===== src/rtl/sha256_pkg.sv =====
// Shared SHA-256 schedule constants, FSM state type and small-sigma helpers.
// Pure declarations: no logic, no latency.
// No flow control here; users decide when to apply the functions.
package sha256_pkg;

  localparam int SHA_WORD_W = 32;
  localparam int SHA_ROUNDS = 64;

  typedef enum logic [1:0] {
    IDLE   = 2'd0,
    LOAD   = 2'd1,
    EXPAND = 2'd2,
    DONE   = 2'd3
  } state_t;

  // sigma0(x) = ROTR7 ^ ROTR18 ^ SHR3
  function automatic logic [SHA_WORD_W-1:0] sigma0(input logic [SHA_WORD_W-1:0] x);
    return {x[6:0], x[31:7]} ^ {x[17:0], x[31:18]} ^ (x >> 3);
  endfunction

  // sigma1(x) = ROTR17 ^ ROTR19 ^ SHR10
  function automatic logic [SHA_WORD_W-1:0] sigma1(input logic [SHA_WORD_W-1:0] x);
    return {x[16:0], x[31:17]} ^ {x[18:0], x[31:19]} ^ (x >> 10);
  endfunction

endpackage


===== src/rtl/sha256_msg_schedule_if.sv =====
// Message-word input and schedule-word output bundle of the message scheduler.
// Wires only, no latency.
// Input side is valid/ready; output side is stalled by hold_i.
interface sha256_msg_schedule_if import sha256_pkg::*; #(
  parameter int WORD_W = SHA_WORD_W
) ();

  logic              word_valid_i;
  logic [WORD_W-1:0] word_i;
  logic              word_ready_o;
  logic              hold_i;
  logic              w_valid_o;
  logic [WORD_W-1:0] w_o;
  logic [5:0]        round_o;

  // scheduler side
  modport slave (
    input  word_valid_i, word_i, hold_i,
    output word_ready_o, w_valid_o, w_o, round_o
  );

  // message source / schedule consumer side
  modport master (
    output word_valid_i, word_i, hold_i,
    input  word_ready_o, w_valid_o, w_o, round_o
  );

endinterface


===== src/rtl/sha256_sigma.sv =====
// Combinational SHA-256 small sigma; UPPER=0 selects sigma0, UPPER=1 sigma1.
// Zero latency.
// No flow control.
module sha256_sigma import sha256_pkg::*; #(
  parameter int WORD_W = SHA_WORD_W,
  parameter bit UPPER  = 1'b0
) (
  input  logic [WORD_W-1:0] x,
  output logic [WORD_W-1:0] y
);

  assign y = WORD_W'(UPPER ? sigma1(SHA_WORD_W'(x)) : sigma0(SHA_WORD_W'(x)));

endmodule


===== src/rtl/sha256_msg_schedule.sv =====
// SHA-256 message schedule: loads M0..M15, expands W16..W63, presents W_t registered.
// Each accepted/computed word appears one cycle later; start to done_o is 66 cycles minimum.
// Input stalls on word_valid_i gaps; hold_i freezes expansion and outputs in EXPAND.
module sha256_msg_schedule import sha256_pkg::*; #(
  parameter int WORD_W = SHA_WORD_W,
  parameter int ROUNDS = SHA_ROUNDS
) (
  input  logic                  CLK,
  input  logic                  RST,
  input  logic                  start,
  sha256_msg_schedule_if.slave  sched,
  output logic                  busy_o,
  output logic                  done_o
);

  localparam logic [5:0] LAST_LOAD  = 6'd15;
  localparam logic [5:0] LAST_ROUND = 6'(ROUNDS - 1);

  state_t                  state;
  state_t                  state_nxt;
  logic [5:0]              cnt;
  // win[15] is the newest word W_t-1, win[0] the oldest W_t-16
  logic [15:0][WORD_W-1:0] win;
  logic [WORD_W-1:0]       s0;
  logic [WORD_W-1:0]       s1;
  logic [WORD_W-1:0]       w_new;
  logic                    accept;
  logic                    advance;

  sha256_sigma #(.WORD_W(WORD_W), .UPPER(1'b0)) u_sigma0 (.x(win[1]),  .y(s0));
  sha256_sigma #(.WORD_W(WORD_W), .UPPER(1'b1)) u_sigma1 (.x(win[14]), .y(s1));

  assign w_new   = s1 + win[9] + s0 + win[0];
  assign accept  = (state == LOAD) && sched.word_valid_i;
  assign advance = (state == EXPAND) && !sched.hold_i;

  assign sched.word_ready_o = (state == LOAD);
  assign busy_o             = (state == LOAD) || (state == EXPAND);

  // state register
  always_ff @(posedge CLK) begin
    if (RST) state <= IDLE;
    else     state <= state_nxt;
  end

  // next-state decode; start is only honoured from a quiet IDLE (not on the done_o cycle)
  always_comb begin
    state_nxt = state;
    case (state)
      IDLE:    if (start && !done_o)                 state_nxt = LOAD;
      LOAD:    if (accept && (cnt == LAST_LOAD))     state_nxt = EXPAND;
      EXPAND:  if (advance && (cnt == LAST_ROUND))   state_nxt = DONE;
      DONE:                                          state_nxt = IDLE;
      default:                                       state_nxt = IDLE;
    endcase
  end

  // round counter and 16-word shift window
  always_ff @(posedge CLK) begin
    if (RST) begin
      cnt <= '0;
      win <= '0;
    end else if ((state == IDLE) && (state_nxt == LOAD)) begin
      cnt <= '0;
    end else if (accept) begin
      win <= {sched.word_i, win[15:1]};
      cnt <= cnt + 6'd1;
    end else if (advance) begin
      win <= {w_new, win[15:1]};
      cnt <= cnt + 6'd1;
    end
  end

  // registered outputs; a held EXPAND cycle keeps every output as it is
  always_ff @(posedge CLK) begin
    if (RST) begin
      sched.w_valid_o <= 1'b0;
      sched.w_o       <= '0;
      sched.round_o   <= '0;
      done_o          <= 1'b0;
    end else begin
      done_o <= (state == DONE);
      if (accept) begin
        sched.w_valid_o <= 1'b1;
        sched.w_o       <= sched.word_i;
        sched.round_o   <= cnt;
      end else if (advance) begin
        sched.w_valid_o <= 1'b1;
        sched.w_o       <= w_new;
        sched.round_o   <= cnt;
      end else if (state != EXPAND) begin
        sched.w_valid_o <= 1'b0;
      end
    end
  end

endmodule

===== src/flat_wrapper.sv =====
// flat-port wrapper written by rule: the top's interface ports become plain ports
module sha256_msg_schedule_flat import sha256_pkg::*;
#(
  parameter int WORD_W = SHA_WORD_W,
  parameter int ROUNDS = SHA_ROUNDS
)
  (CLK, RST, start, busy_o, done_o, sched_word_valid_i, sched_word_i, sched_hold_i, sched_word_ready_o, sched_w_valid_o, sched_w_o, sched_round_o);
  sha256_msg_schedule_if #(.WORD_W(WORD_W)) sched_i ();
  input  logic CLK;
  input  logic RST;
  input  logic start;
  output logic busy_o;
  output logic done_o;
  input wire logic [$bits(sched_i.word_valid_i)-1:0] sched_word_valid_i;
  input wire logic [$bits(sched_i.word_i)-1:0] sched_word_i;
  input wire logic [$bits(sched_i.hold_i)-1:0] sched_hold_i;
  output wire logic [$bits(sched_i.word_ready_o)-1:0] sched_word_ready_o;
  output wire logic [$bits(sched_i.w_valid_o)-1:0] sched_w_valid_o;
  output wire logic [$bits(sched_i.w_o)-1:0] sched_w_o;
  output wire logic [$bits(sched_i.round_o)-1:0] sched_round_o;
  assign sched_i.word_valid_i = sched_word_valid_i;
  assign sched_i.word_i = sched_word_i;
  assign sched_i.hold_i = sched_hold_i;
  assign sched_word_ready_o = sched_i.word_ready_o;
  assign sched_w_valid_o = sched_i.w_valid_o;
  assign sched_w_o = sched_i.w_o;
  assign sched_round_o = sched_i.round_o;
  sha256_msg_schedule #(.WORD_W(WORD_W), .ROUNDS(ROUNDS)) u_core (.CLK(CLK), .RST(RST), .start(start), .sched(sched_i), .busy_o(busy_o), .done_o(done_o));
endmodule

===== config.mk =====
export PLATFORM = asap7
export DESIGN_NAME = sha256_msg_schedule_flat
export DESIGN_NICKNAME = d
export VERILOG_FILES = /design/src/rtl/sha256_pkg.sv /design/src/rtl/sha256_msg_schedule_if.sv /design/src/rtl/sha256_sigma.sv /design/src/rtl/sha256_msg_schedule.sv /design/src/flat_wrapper.sv
export SDC_FILE = /design/constraint.sdc
export NUM_CORES = 1
export LEC_CHECK = 0
export ABC_AREA = 1
export BUFFER_PORTS_ARGS = -buffer_cell BUFx2_ASAP7_75t_R
export CAP_MARGIN = 15
export CORE_MARGIN = 1
export CORE_UTILIZATION = 60
export CORNER = TC
export CTS_BUF_LIST = BUFx8_ASAP7_75t_R BUFx16f_ASAP7_75t_R
export DETAILED_ROUTE_END_ITERATION = 6
export GPL_TIMING_DRIVEN = 0
export PLACE_DENSITY = 0.77
export SLEW_MARGIN = 20
export SYNTH_ARGS = -nofsm -noshare
export SYNTH_HDL_FRONTEND = slang
export SYNTH_SLANG_ARGS = --single-unit
export TNS_END_PERCENT = 100

===== constraint.sdc =====
# times in ps, capacitances in fF
create_clock -name CLK -period 1680 [get_ports CLK]
set_input_delay 252 -clock CLK [delete_from_list [all_inputs] [get_ports CLK]]
set_output_delay 252 -clock CLK [all_outputs]
set_load 3 [all_outputs]

* Word level (Yosys, flattened, before mapping) *
Cells that the tools add are included.

storage, ports and cells
  flip-flop bits (word level) = 560
  bits of input ports = 37
  output and inout bits = 42
  word-level logic and storage cells = 67

cells by class
  add/subtract/negate cells = 4
  equal/unequal tests = 7
  multiplexer cells = 15
  bitwise operators = 5
  reductions and logical operators = 14

operators by type and width
  cell                 number
  $mux 512             2
  $add 32x32->32       3
  $mux 32              2
  $xor 32x32->32       2
  $xor 32x22->32       1
  $xor 32x29->32       1
  $mux 6               4
  $pmux 2 s4           1
  $add 6x1->6 const B  1
  $eq 6x4->1 const B   1
  $eq 6x6->1 const B   1
  $logic_and 1x1->1    6
  $mux 2               3
  $eq 2x1->1 const B   2
  $eq 2x2->1 const B   2
  $mux 1               3
  $reduce_bool 3->1    1
  $logic_not 1->1      2
  $logic_not 2->1      1
  $ne 2x2->1 const B   1
  $reduce_and 2->1     1
  $reduce_bool 2->1    1
  $reduce_or 2->1      1
  $logic_or 1x1->1     1
  $not 1->1            1

* Logic depth before layout (Yosys ltp) *
Gate-level depths: netlist of run 1.

  depth after elaboration = 9
  mapped depth = 16
  mapped depth without buffers = 16

* By module *
Synthesis of run 1 repeated with hierarchy kept, for this count alone.

unflattened totals
  cell total of the unflattened synthesis = 2,734
  area total of the unflattened synthesis = 374.691 µm²

by module, submodules not included
  module                           instances  cells each  area an instance (µm²)  sequential area each (µm²)
  sha256_msg_schedule              1          2,619       354.804                 153.965
  sha256_sigma at u_core.u_sigma0  1          61          10.585                  0.000
  sha256_sigma at u_core.u_sigma1  1          54          9.302                   0.000

* Least setup slack after synthesis of run 1 *
OpenSTA, ideal clock, no wires.

  path type = reg-to-reg
  start point = reg u_core.win[52] (netlist name)
  end point = reg u_core.sched.w_o[21] (netlist name)
  setup time = 20.6 ps
  data arrival time = 531.3 ps
  required time = 1,659.4 ps
  setup slack = 1,128.1 ps
  stages on the path, launching flop included = 17
  buffers on the path = 0
  period minus slack after synthesis = 551.9 ps
  cell sequence = DFFHQNx1 -> XOR2x2 -> XOR2x2 -> FAx1 -> INVx1 -> FAx1 -> INVx1 -> FAx1 -> INVx1 -> NAND2x1 -> AOI21x1 -> NAND2x1 -> AOI21x1 -> AOI21x1 -> OR2x2 -> NAND2x1 -> AOI21x1

between the ends
  cells in the longest elaborated chain, start to end = 6

ends and longest elaborated chain
  what                           RTL line                   source
  from (decl)                    sha256_msg_schedule.sv:23  logic [15:0][WORD_W-1:0] win;
  from (signal assigned)         sha256_msg_schedule.sv:66  win <= {sched.word_i, win[15:1]};
  from (signal assigned)         sha256_msg_schedule.sv:69  win <= {w_new, win[15:1]};
  $xor 32x32->32                 sha256_pkg.sv:18           return {x[6:0], x[31:7]} ^ {x[17:0], x[31:18]} ^ (x >> 3);
  $xor 32x29->32 *               sha256_pkg.sv:18
  $add 32x32->32 * (2 in a row)  sha256_msg_schedule.sv:33  assign w_new = s1 + win[9] + s0 + win[0];
  $mux 32 *                      sha256_msg_schedule.sv:87  end else if (advance) begin
  $mux 32 *                      sha256_msg_schedule.sv:83  if (accept) begin

Mark *: on every way between the ends. The rest lies on a longest branch, timed or not. The select of a mux whose other input is x is not followed.
A chain may end at the register's enable or synchronous reset.

* Final worst setup path of run 1 *
  start point = reg u_core.win[51] (netlist name)
  end point = reg u_core.sched.w_o[21] (netlist name)

between the ends
  cells in the longest elaborated chain, start to end = 6

ends and longest elaborated chain
  what                           RTL line
  $xor 32x32->32                 sha256_pkg.sv:18
  $xor 32x29->32 *               sha256_pkg.sv:18
  $add 32x32->32 * (2 in a row)  sha256_msg_schedule.sv:33
  $mux 32 *                      sha256_msg_schedule.sv:87
  $mux 32 *                      sha256_msg_schedule.sv:83

Marked as above.

==> run metrics, run 1 <==
vias per cell=7.68; DRC viols=0; DR iter-0 viols=~330; number of global-route vias before repair=22,586; share of synthesized registers carrying an async set or reset=0; worst path arrival time=704 ps; Syn. warnings=1; Leakage=~360 nW; count of final hold-check violations=0; number of distinct library cells after synthesis=28; area share of the largest cell type after synthesis=0.406; Setup Skew=12.6 ps; crit end category=register; CP Class=register to register; area grow syn2layout=6.19%; final net count=3,136; finished layout cell area=402 sq um; Synth Net Count=~3,000; Worst-Skew Late Latency=104 ps; gate count after technology mapping=a little under 3,000; Congestion Overflow GR=0; Main synth FF type=DFFHQNx1; Root Driver=BUFx8; multi-input logic area=185 sq um; global-route wire length before repair=roughly 12,000 um; worst slew pin tran=134 ps; effective utilization at floorplan=0.609; FF/Latch Area=around 150 sq um; antenna violation net count after detailed routing=0; hold crit path type=register to register; Final GP Congestion=0.679; Die X=between 20 and 30 um; Setup TNS=0 ps; cts hold-fix bufs=0; Fill cells=3,171; CTS tree=done; main combinational cell family by area after synthesis=compound AO/OA/AOI/OAI gates; number of gates resized after cts=0; crit path max fanout=5; Inserted Diodes=0; Seq cells post-synth=528; die area=736 sq um; routed via count=24,903; f_max=1.62 GHz; TritonCTS Sinks=528; Longest Clk Path Bufs=3; Mapped Area=~380 sq um; H-tree depth=1; RSZ-0062 raised after global routing=no; critical path required time=about 1800 ps; Placed Area=390 sq um; largest net degree at the start of global routing=27; WL/cell=about 2.5 um; adder-cell area share of the yosys netlist=0.0334; Total GRT Usage=0.133; DRT Wirelength=approximately 8300 um; Detailed Routing Iterations Pass 1=4; Avg Cell Area, Syn=between 0.1 and 0.15 sq um; worst vdd ir=1.18 mV; outcome=complete, no violations; CTS Buf Count=28; clock-pin slew on the worst setup and hold paths=18 ps; site row count=between 90 and 100; top area cells in the synthesized netlist=DFFHQNx1 (41%), OA21x2 (20%), AOI21x1 (7.8%); DIE HEIGHT=between 20 and 30 um; Compound-Gate Fraction of Synth Area=0.336; share of cells above drive strength 1=0.414; Max Transition Viols Final=0; end-of-flow core utilization=0.646; IO Count=79; simple-gate portion of the synthesized area=0.0507; maxcap violations=0; Seq/Total Area, Yosys=0.406; Power Density=~2600 nW/um^2; # port buffers=77; dominant cell type by area after synthesis=DFFHQNx1; XOR/XNOR Fraction of Synth Area=0.0673; Rel. slew slack=0.583; top cells by count, synth=OA21x2 (736), INVx1 (535), DFFHQNx1 (528); fin crit share=0.369; count leader, synth=OA21x2; setup violators final=0; detailed placer's ending HPWL=6650 um; startpoint types=register; Post CTS Setup Buffer Count=0; Final Critical Period=619 ps; Core Footprint=slightly above 600 sq um
## worst max-delay path: stages (launching register included)
cell and delay, ps:
DFFHQNx1 81, XOR2x2 48, XOR2x2 30, FAx1 43, INVx1 20, FAx1 82, NOR3x1 49, FAx1 53
INVx1 19, NAND2x1 18, AOI21x1 19, NAND2x1 28, AOI21x1 36, AOI21x1 25, OR2x2 24, NAND2x1 10
AOI21x1 12
## stage by stage
| step | hold WS [ps] | instances | total power, W | worst slack [ps] |
|---|---|---|---|---|
| 2_1_floorplan | 50.4 | 2930 | 0.000729 | 1128 |
| 3_3_place_gp | 51.0 | 3191 | 0.000771 | 1080 |
| 3_5_place_dp | 51.8 | 3191 | 0.000774 | 1071 |
| 4_1_cts | 45.2 | 3241 | 0.00103 | 1067 |
| 5_1_grt | 48.1 | 3241 | 0.00105 | 1038 |
| 6_report | 46.2 | 3241 | 0.00103 | 1061 |
## final timing paths
kind         slack (ps)      startpoint                    to  depth (start not counted)
max                1061  u_core.win[51]  u_core.sched.w_o[21]                         16
min                  46  u_core.win[74]        u_core.win[42]                          1
max reg2reg        1061  u_core.win[51]  u_core.sched.w_o[21]                         16
min reg2reg          46  u_core.win[74]        u_core.win[42]                          1
## registers in the layout (all words and copies together), names as in the netlist
register	flops
u_core.cnt	6
u_core.done_o	1
u_core.sched.round_o	6
u_core.sched.w_o	32
u_core.sched.w_valid_o	1
u_core.state	2
u_core.win	480
## report_power, final
group | internal, W | total [W] | leakage (nW) | switching, W
clock | 0.000130 | 0.000263 | 17.3 | 0.000133
combinational | 0.000142 | 0.000347 | 222 | 0.000205
sequential | 0.000403 | 0.000417 | 118 | 0.0000139
total | 0.000675 | 0.00103 | 357 | 0.000352
## routing by layer
metal | wire, um | global-route usage
M7 | 0 | 0
M6 | 1 | 0
M5 | 181 | 0.0174
M4 | 861 | 0.0302
M3 | 4020 | 0.274
M2 | 3190 | 0.325
## placed cells by master (no fill, tap or decap), types with 2 or more instances in the layout
master	instances
OA21x2	736
INVx2	3
AO21x1	172
NOR3x1	7
AOI21x1	253
INVx3	4
OAI21x1	63
OR2x2	5
BUFx6f	3
OR3x1	2
BUFx2	221
CKINVDCx6p67	2
XNOR2x2	12
AND3x1	11
AND2x2	19
DFFHQNx1	528
NAND3x1	2
BUFx8	7
INVx1	539
NAND2x1	80
BUFx16f	27
NOR2x1	67
INVx6	2
XOR2x2	147
NOR2x2	6
AND4x1	4
BUFx3	65
FAx1	62
## final cells by class
class	instances	area share
Tap cell	184	0.0133
Clock buffer	34	0.0246
Sequential cell	528	0.383
Multi-Input combinational cell	1653	0.459
Buffer	212	0.0413
Clock inverter	16	0.00638
Timing Repair Buffer	77	0.0140
Inverter	537	0.0585
## cells by family (layout without fill, tap and decap cells)
logic type      count (synthesis)  after routing
compound gates               1226           1226
buf+inv                       749            876
flops                         528            528
simple gates                  206            206
xor+xnor                      159            159
fa+ha+maj                      62             62
Note: power is estimated with default switching activity, not from simulation.
==> run 2, diff against run 1 <==
--- a/config.mk
+++ b/config.mk
@@ -5,16 +5,16 @@
 export SDC_FILE = /design/constraint.sdc
 export NUM_CORES = 1
 export LEC_CHECK = 0
-export ABC_AREA = 1
+export ABC_AREA = 0
 export BUFFER_PORTS_ARGS = -buffer_cell BUFx2_ASAP7_75t_R
 export CAP_MARGIN = 15
 export CORE_MARGIN = 1
-export CORE_UTILIZATION = 60
+export CORE_UTILIZATION = 56
 export CORNER = TC
 export CTS_BUF_LIST = BUFx8_ASAP7_75t_R BUFx16f_ASAP7_75t_R
 export DETAILED_ROUTE_END_ITERATION = 6
 export GPL_TIMING_DRIVEN = 0
-export PLACE_DENSITY = 0.77
+export PLACE_DENSITY = 0.76
 export SLEW_MARGIN = 20
 export SYNTH_ARGS = -nofsm -noshare
 export SYNTH_HDL_FRONTEND = slang
==> constraint.sdc (replaced) <==
# times in ps, capacitances in fF
create_clock -name CLK -period 535 [get_ports CLK]
set_input_delay 80.25 -clock CLK [delete_from_list [all_inputs] [get_ports CLK]]
set_output_delay 80.25 -clock CLK [all_outputs]
set_load 3 [all_outputs]
==> run 2 against run 1 <==
Effect of this change: the run now ends with setup timing unresolved; clock-buffer cell count fell by 1; via count rose by 4.2%; maximum frequency rose by 10%; clock power rose to 3.0 times the previous value; combinational power rose to 3.4 times the previous value; critical path type unchanged; highest routed layer is now M7.
==> run metrics, run 2 <==
CTS tree=done; Worst-Skew Late Latency=roughly 110 ps; M2 Use GR=0.307; Longest Clk Path Bufs=3; effective utilization at floorplan=0.566; failing checks=setup timing; number of distinct library cells after synthesis=44; Die X=27.9 um; top cells by count, synth=DFFHQNx1 (528), OA211x2 (505), INVx1 (433); f_max=between 1.5 and 2 GHz; hold crit path type=input port to register; dominant cell type by area after synthesis=DFFHQNx1; WL/cell=between 2 and 3 um; H-tree depth=1; antenna violation net count after detailed routing=0; CTS Buf Count=27; max reg flops=480; CP max stage delay=67 ps; worst slew pin tran=109 ps; worst path arrival time=662 ps; Setup Skew=14.6 ps; area share of the largest cell type after synthesis=0.411; DIE HEIGHT=27.9 um; Avg Cell Area, Syn=0.134 sq um; Detailed Routing Iterations Pass 1=4; critical path required time=635 ps; setup violators final=27; buffer and inverter count on the worst path=3; Total GRT Usage=0.137; number of global-route vias before repair=22,992; share of cells above drive strength 1=0.441; site row count=95; startpoint types=register; share of synthesized registers carrying an async set or reset=0; routed via count=25,946; DRC viols=0; crit end category=register; clock-pin slew on the worst setup and hold paths=19 ps; area grow syn2layout=8.85%; most used routing layer=M2; Core Footprint=662 sq um; biggest regs=u_core.win x480, u_core.sched.w_o x32; detailed placer's ending HPWL=7010 um; CP Cell Sequence=XNOR2x2 > XNOR2x2 > FAx1 > INVx1 > FAx1 > BUFx3 > BUFx6f > XNOR2x1 > OR5x1 > AO211x2 > AO31x2 > OA211x2 > OA211x2 > OA31x2; simple-gate portion of the synthesized area=0.141; adder-cell area share of the yosys netlist=0.0408; TritonCTS Sinks=528; Max Transition Viols Final=0; Final Critical Period=562 ps; # port buffers=78; Crit-path slowest cell=DFFHQNx1; WL M2=slightly below 3000 um; Leakage=~370 nW; Setup TNS=-479 ps; crit path max fanout=4; IO Count=a little under 80; fin crit share=1.05; Final WS setup=-27.4 ps; Syn. warnings=1; Seq/Total Area, Yosys=0.411; Cells after DPL=3,108; Power Density=8090 nW/um^2; largest net degree at the start of global routing=26; vias per cell=7.97; final net count=just over 3,000; Compound-Gate Fraction of Synth Area=0.232; DRT Wirelength=around 9000 um; DR WL M4=1170 um; count leader, synth=DFFHQNx1; Largest Register=u_core.win; most frequent cells in the layout=DFFHQNx1 (514), OA211x2 (505), INVx1 (433), NAND2x1 (394), BUFx2 (285); Main synth FF type=DFFHQNx1; kind of cell adding the most delay to the critical path=compound AO/OA/AOI/OAI gates; Mapped Area=375 sq um; main combinational cell family by area after synthesis=compound AO/OA/AOI/OAI gates; outcome=finished with violations; M3 Use GR=0.292; top area cells in the synthesized netlist=DFFHQNx1 (41%), OA211x2 (16%), NAND2x1 (9.3%); Synth Net Count=just under 3,000; CP Class=register to register; Root Driver=BUFx8; worst vdd ir=4.07 mV; Congestion Overflow GR=0; M3 WL=4540 um; commonest non-fill, non-tap cell in the layout=DFFHQNx1; XOR/XNOR Fraction of Synth Area=0.0784; Inserted Diodes=0; RSZ-0062 raised after global routing=yes; cts hold-fix bufs=0; Finished Layout Cells=roughly 3,300; Seq cells post-synth=approximately 530; Final GP Congestion=between 0.6 and 0.7; global-route wire length before repair=13,200 um; count of final hold-check violations=0; M4 GRT Util=0.0338; Fill cells=3,218; DR iter-0 viols=807; maxcap violations=0; gate count after technology mapping=2,792; Rel. slew slack=0.660; die area=776 sq um
run 2: final timing paths:
kind | start | to | slack (ps) | cells past startpoint
worst max register to register | u_core.win[467] | u_core.sched.w_o[30] | -27 | 14
worst max-delay path | u_core.win[467] | u_core.sched.w_o[30] | -27 | 14
worst min-delay path | sched_word_i[29] | u_core.sched.w_o[29] | 14 | 4
worst min register to register | u_core.sched.w_o[10] | u_core.sched.w_o[10] | 59 | 1
run 2: power by group:
group | switching, W | internal [W]
Combinational | 0.000605 | 0.000585
Clock | 0.000410 | 0.000380
Sequential | 0.0000480 | 0.00127
Total | 0.00106 | 0.00224
run 2: logic make-up after synthesis:
logic type | count (synthesis)
AO/OA/AOI/OAI | 747
buffers and inverters | 663
XOR/XNOR | 182
adder cells (fa/ha/maj) | 82
flip-flops | 528
AND/OR/NAND/NOR | 590
run 2: timing repair:
| action | in CTS | in global routing |
|---|---|---|
| endpoints found under the setup margin | 28 | 28 |
| setup buffers | 92 | 6 |
| resized for setup | 20 | 5 |
| pin swaps | 66 | 24 |
run 2: worst min-delay path, stage by stage:
cell and delay, ps:
BUFx2 15, INVx1 9, OAI22x1 9, OA31x2 23
run 2: final cells by class:
cell class | count | area [sq um] | share of cell area
multi-input cells | 1601 | 185 | 0.453
flip-flops and latches | 528 | 154 | 0.378
inverters | 434 | 19.0 | 0.0467
plain buffers | 229 | 17.1 | 0.0419
repair buffers | 176 | 14.7 | 0.0361
clock buffers | 33 | 9.27 | 0.0227
well taps | 238 | 6.94 | 0.0170
clock inverters | 16 | 1.71 | 0.00418
run 2: routing by layer:
| metal | part of all wire | up-vias |
|---|---|---|
| M2 | 0.33 | 14299 |
| M1 | - | 9503 |
| M6 | 0.0014 | 2 |
| M4 | 0.13 | 193 |
| M5 | 0.031 | 10 |
| M3 | 0.50 | 1939 |
| M7 | 0.00089 | - |
run 2: per-stage QoR:
stage                     area, sq um  total power, W  hold WS (ps)  worst slack (ps)   util
final                             408         0.00330          13.9             -27.4  0.616
after global routing              408         0.00336          11.3             -37.7  0.616
after CTS                         407         0.00327          13.6             -18.3  0.615
after detailed placement          387         0.00240          58.6             -76.9  0.585
after global placement            387         0.00238          58.3             -74.0  0.585
after floorplan                   375         0.00226          56.4             -23.6      -
==> run 3, diff against run 2 <==
--- a/config.mk
+++ b/config.mk
@@ -5,10 +5,10 @@
 export SDC_FILE = /design/constraint.sdc
 export NUM_CORES = 1
 export LEC_CHECK = 0
-export ABC_AREA = 0
+export ABC_AREA = 1
 export BUFFER_PORTS_ARGS = -buffer_cell BUFx2_ASAP7_75t_R
 export CAP_MARGIN = 15
-export CORE_MARGIN = 1
+export CORE_MARGIN = 1.5
 export CORE_UTILIZATION = 56
 export CORNER = TC
 export CTS_BUF_LIST = BUFx8_ASAP7_75t_R BUFx16f_ASAP7_75t_R
==> run 3 against run 2 <==
Effect of this change: the run still ends with setup timing unresolved; first-iteration DRC count fell by 38%; non-clock buffer count rose by 8; flip-flop and latch count did not move; maximum frequency rose by 1.4%; global-route usage fell by 1.9 points; largest cell class unchanged.
==> run metrics, run 3 (synthesized netlist as in run 1, its figures left out) <==
outcome=finished with violations; failing checks=setup timing; CTS tree=done; Final Critical Period=around 550 ps; Congestion Overflow GR=0; worst slew pin tran=87.6 ps; Inserted Diodes=0; Max Transition Viols Final=0; Final GP Congestion=0.660; Placed Area=391 sq um; DIE HEIGHT=29.0 um; setup violators final=18; die area=841 sq um; # port buffers=77; IO Count=between 70 and 80; CP max stage delay=about 73 ps; global-route wire length before repair=12,600 um; most frequent cells in the layout=OA21x2 (736), INVx1 (537), DFFHQNx1 (512), AOI21x1 (253), BUFx2 (236); Hold Crit Endpoint=u_core.sched.w_o[3]; finished layout cell area=414 sq um; H-tree depth=1; Worst-Skew Late Latency=about 100 ps; Crit-path slowest cell=FAx1; effective utilization at floorplan=0.569; Die X=29.0 um; share of cells above drive strength 1=0.445; f_max=1.80 GHz; largest net degree at the start of global routing=26; HP Start=sched_word_i[3]; Detailed Routing Iterations Pass 1=4; critical path required time=619 ps; biggest regs=u_core.win x480, u_core.sched.w_o x32; worst r2r src=u_core.win[58]; Leakage=375 nW; crit path max fanout=5; WL/cell=2.48 um; R2R setup slack=-20 ps; hold crit path type=input port to register; M3 WL=4140 um; TritonCTS Sinks=528; max reg flops=480; Total GRT Usage=0.118; detailed placer's ending HPWL=6740 um; Rel. slew slack=0.726; DRT Wirelength=around 8500 um; CP Class=register to register; DR WL M4=976 um; final net count=3,259; commonest non-fill, non-tap cell in the layout=OA21x2; Core Footprint=around 670 sq um; Setup Skew=13.6 ps; crit end category=register; vias per cell=7.57; site row count=95; FF/Latch Area=between 150 and 200 sq um; clock-pin slew on the worst setup and hold paths=19 ps; Root Driver=BUFx8; antenna violation net count after detailed routing=0; Worst Hold Slack=~11 ps; count of final hold-check violations=0; worst vdd ir=about 3.7 mV; RSZ-0062 raised after global routing=yes; number of global-route vias before repair=22,794; Power Density=just over 8000 nW/um^2; WL M2=about 3200 um; Largest Register=u_core.win; DR iter-0 viols=roughly 500; hold depth=4; Fill cells=approximately 3,300; maxcap violations=0; top sig layer=M5; multi-input logic area=between 150 and 200 sq um; CP Cell Sequence=XOR2x2 > XNOR2x2 > FAx1 > INVx1 > FAx1 > BUFx3 > XOR2x2 > NAND2x1 > NOR2x1 > AND2x4 > INVx1 > OAI21x1 > AOI21x1 > OR2x2 > NAND2x1 > AOI21x1; end-of-flow core utilization=0.621; Final WS setup=-19.9 ps; worst path arrival time=approximately 640 ps; DRC viols=0; routed via count=25,874; R2R depth=16; Longest Clk Path Bufs=3; startpoint types=register; area grow syn2layout=9.23%; Worst R2R End=u_core.sched.w_o[23]; CTS Buf Count=27; fin crit share=1.04
-- run 3: changes by cell type in the layout (fill, tap and decap cells not counted), moves of 24 or more --
cell and change:
AO21x1 +85, INVx1 +104, XNOR2x2 -122, OR2x2 -24, OR3x1 -73, OAI21x1 +44, NOR2x1 +59, NAND2x1 -321
AOI21x1 +242, BUFx3 +62, BUFx2 -49, OA211x2 -504, XOR2x2 +107, OA21x2 +662
-- run 3: how the worst max path moves through the flow --
stage	startpoint	endpoint	slack, ps	cells after the start
6_report	u_core.win[58]	u_core.sched.w_o[23]	-20	16
5_1_grt	u_core.win[52]	u_core.sched.w_o[23]	-32	15
4_1_cts	u_core.win[52]	u_core.sched.w_o[21]	-11	17
3_5_place_dp	u_core.win[51]	u_core.sched.w_o[21]	-63	16
3_3_place_gp	u_core.win[52]	u_core.sched.w_o[21]	-54	16
2_1_floorplan	u_core.win[52]	u_core.sched.w_o[21]	-5	16
-- run 3: metal layers --
layer  track usage  vias to the layer above
M2           0.292                    14504
M5          0.0108                        0
M7               0                        -
M4          0.0259                      144
M6               0                        0
M1               -                     9654
M3           0.242                     1572
-- run 3: power breakdown --
part	internal [W]	switching (W)	total [W]
sequential	0.00127	0.0000431	0.00131
clock	0.000378	0.000406	0.000784
combinational	0.000551	0.000690	0.00124
total	0.00220	0.00114	0.00333
-- run 3: worst max-delay path, delay by kind of cell, from the launching register on --
family                     cells  cell delay (ps)
AOI/OAI and AO/OA              3               56
adders and majority gates      2              116
xor gates and xnor gates       3              116
DFF                            1               72
and+or+nand+nor                5              113
buffers and inverters          3               61
-- run 3: cell type report --
type                    count  area share
plain buffers             212      0.0402
well taps                 238      0.0168
repair buffers            201      0.0395
flip-flops and latches    528       0.373
clock inverters            16     0.00352
multi-input cells        1653       0.448
clock buffers              33      0.0224
inverters                 537      0.0569
-- run 3: timing repair --
item | 4_1_cts | 5_1_grt
setup endpoints to repair | 27 | 24
resized for setup | 18 | 11
hold endpoints to repair | 15 | 0
pin swaps | 42 | 32
hold buffers | 15 | 0
setup buffers | 73 | 36
-- run 3: stage by stage --
stage | TNS (ps) | instances | power [W] | setup WS, ps
CTS | -20.1 | 3382 | 0.00329 | -10.5
global placement | -897 | 3245 | 0.00242 | -53.9
detailed placement | -1083 | 3245 | 0.00243 | -62.9
finish | -151 | 3418 | 0.00333 | -19.9
floorplan | -5.36 | 2930 | 0.00229 | -5.36
global route | -445 | 3418 | 0.00341 | -31.8
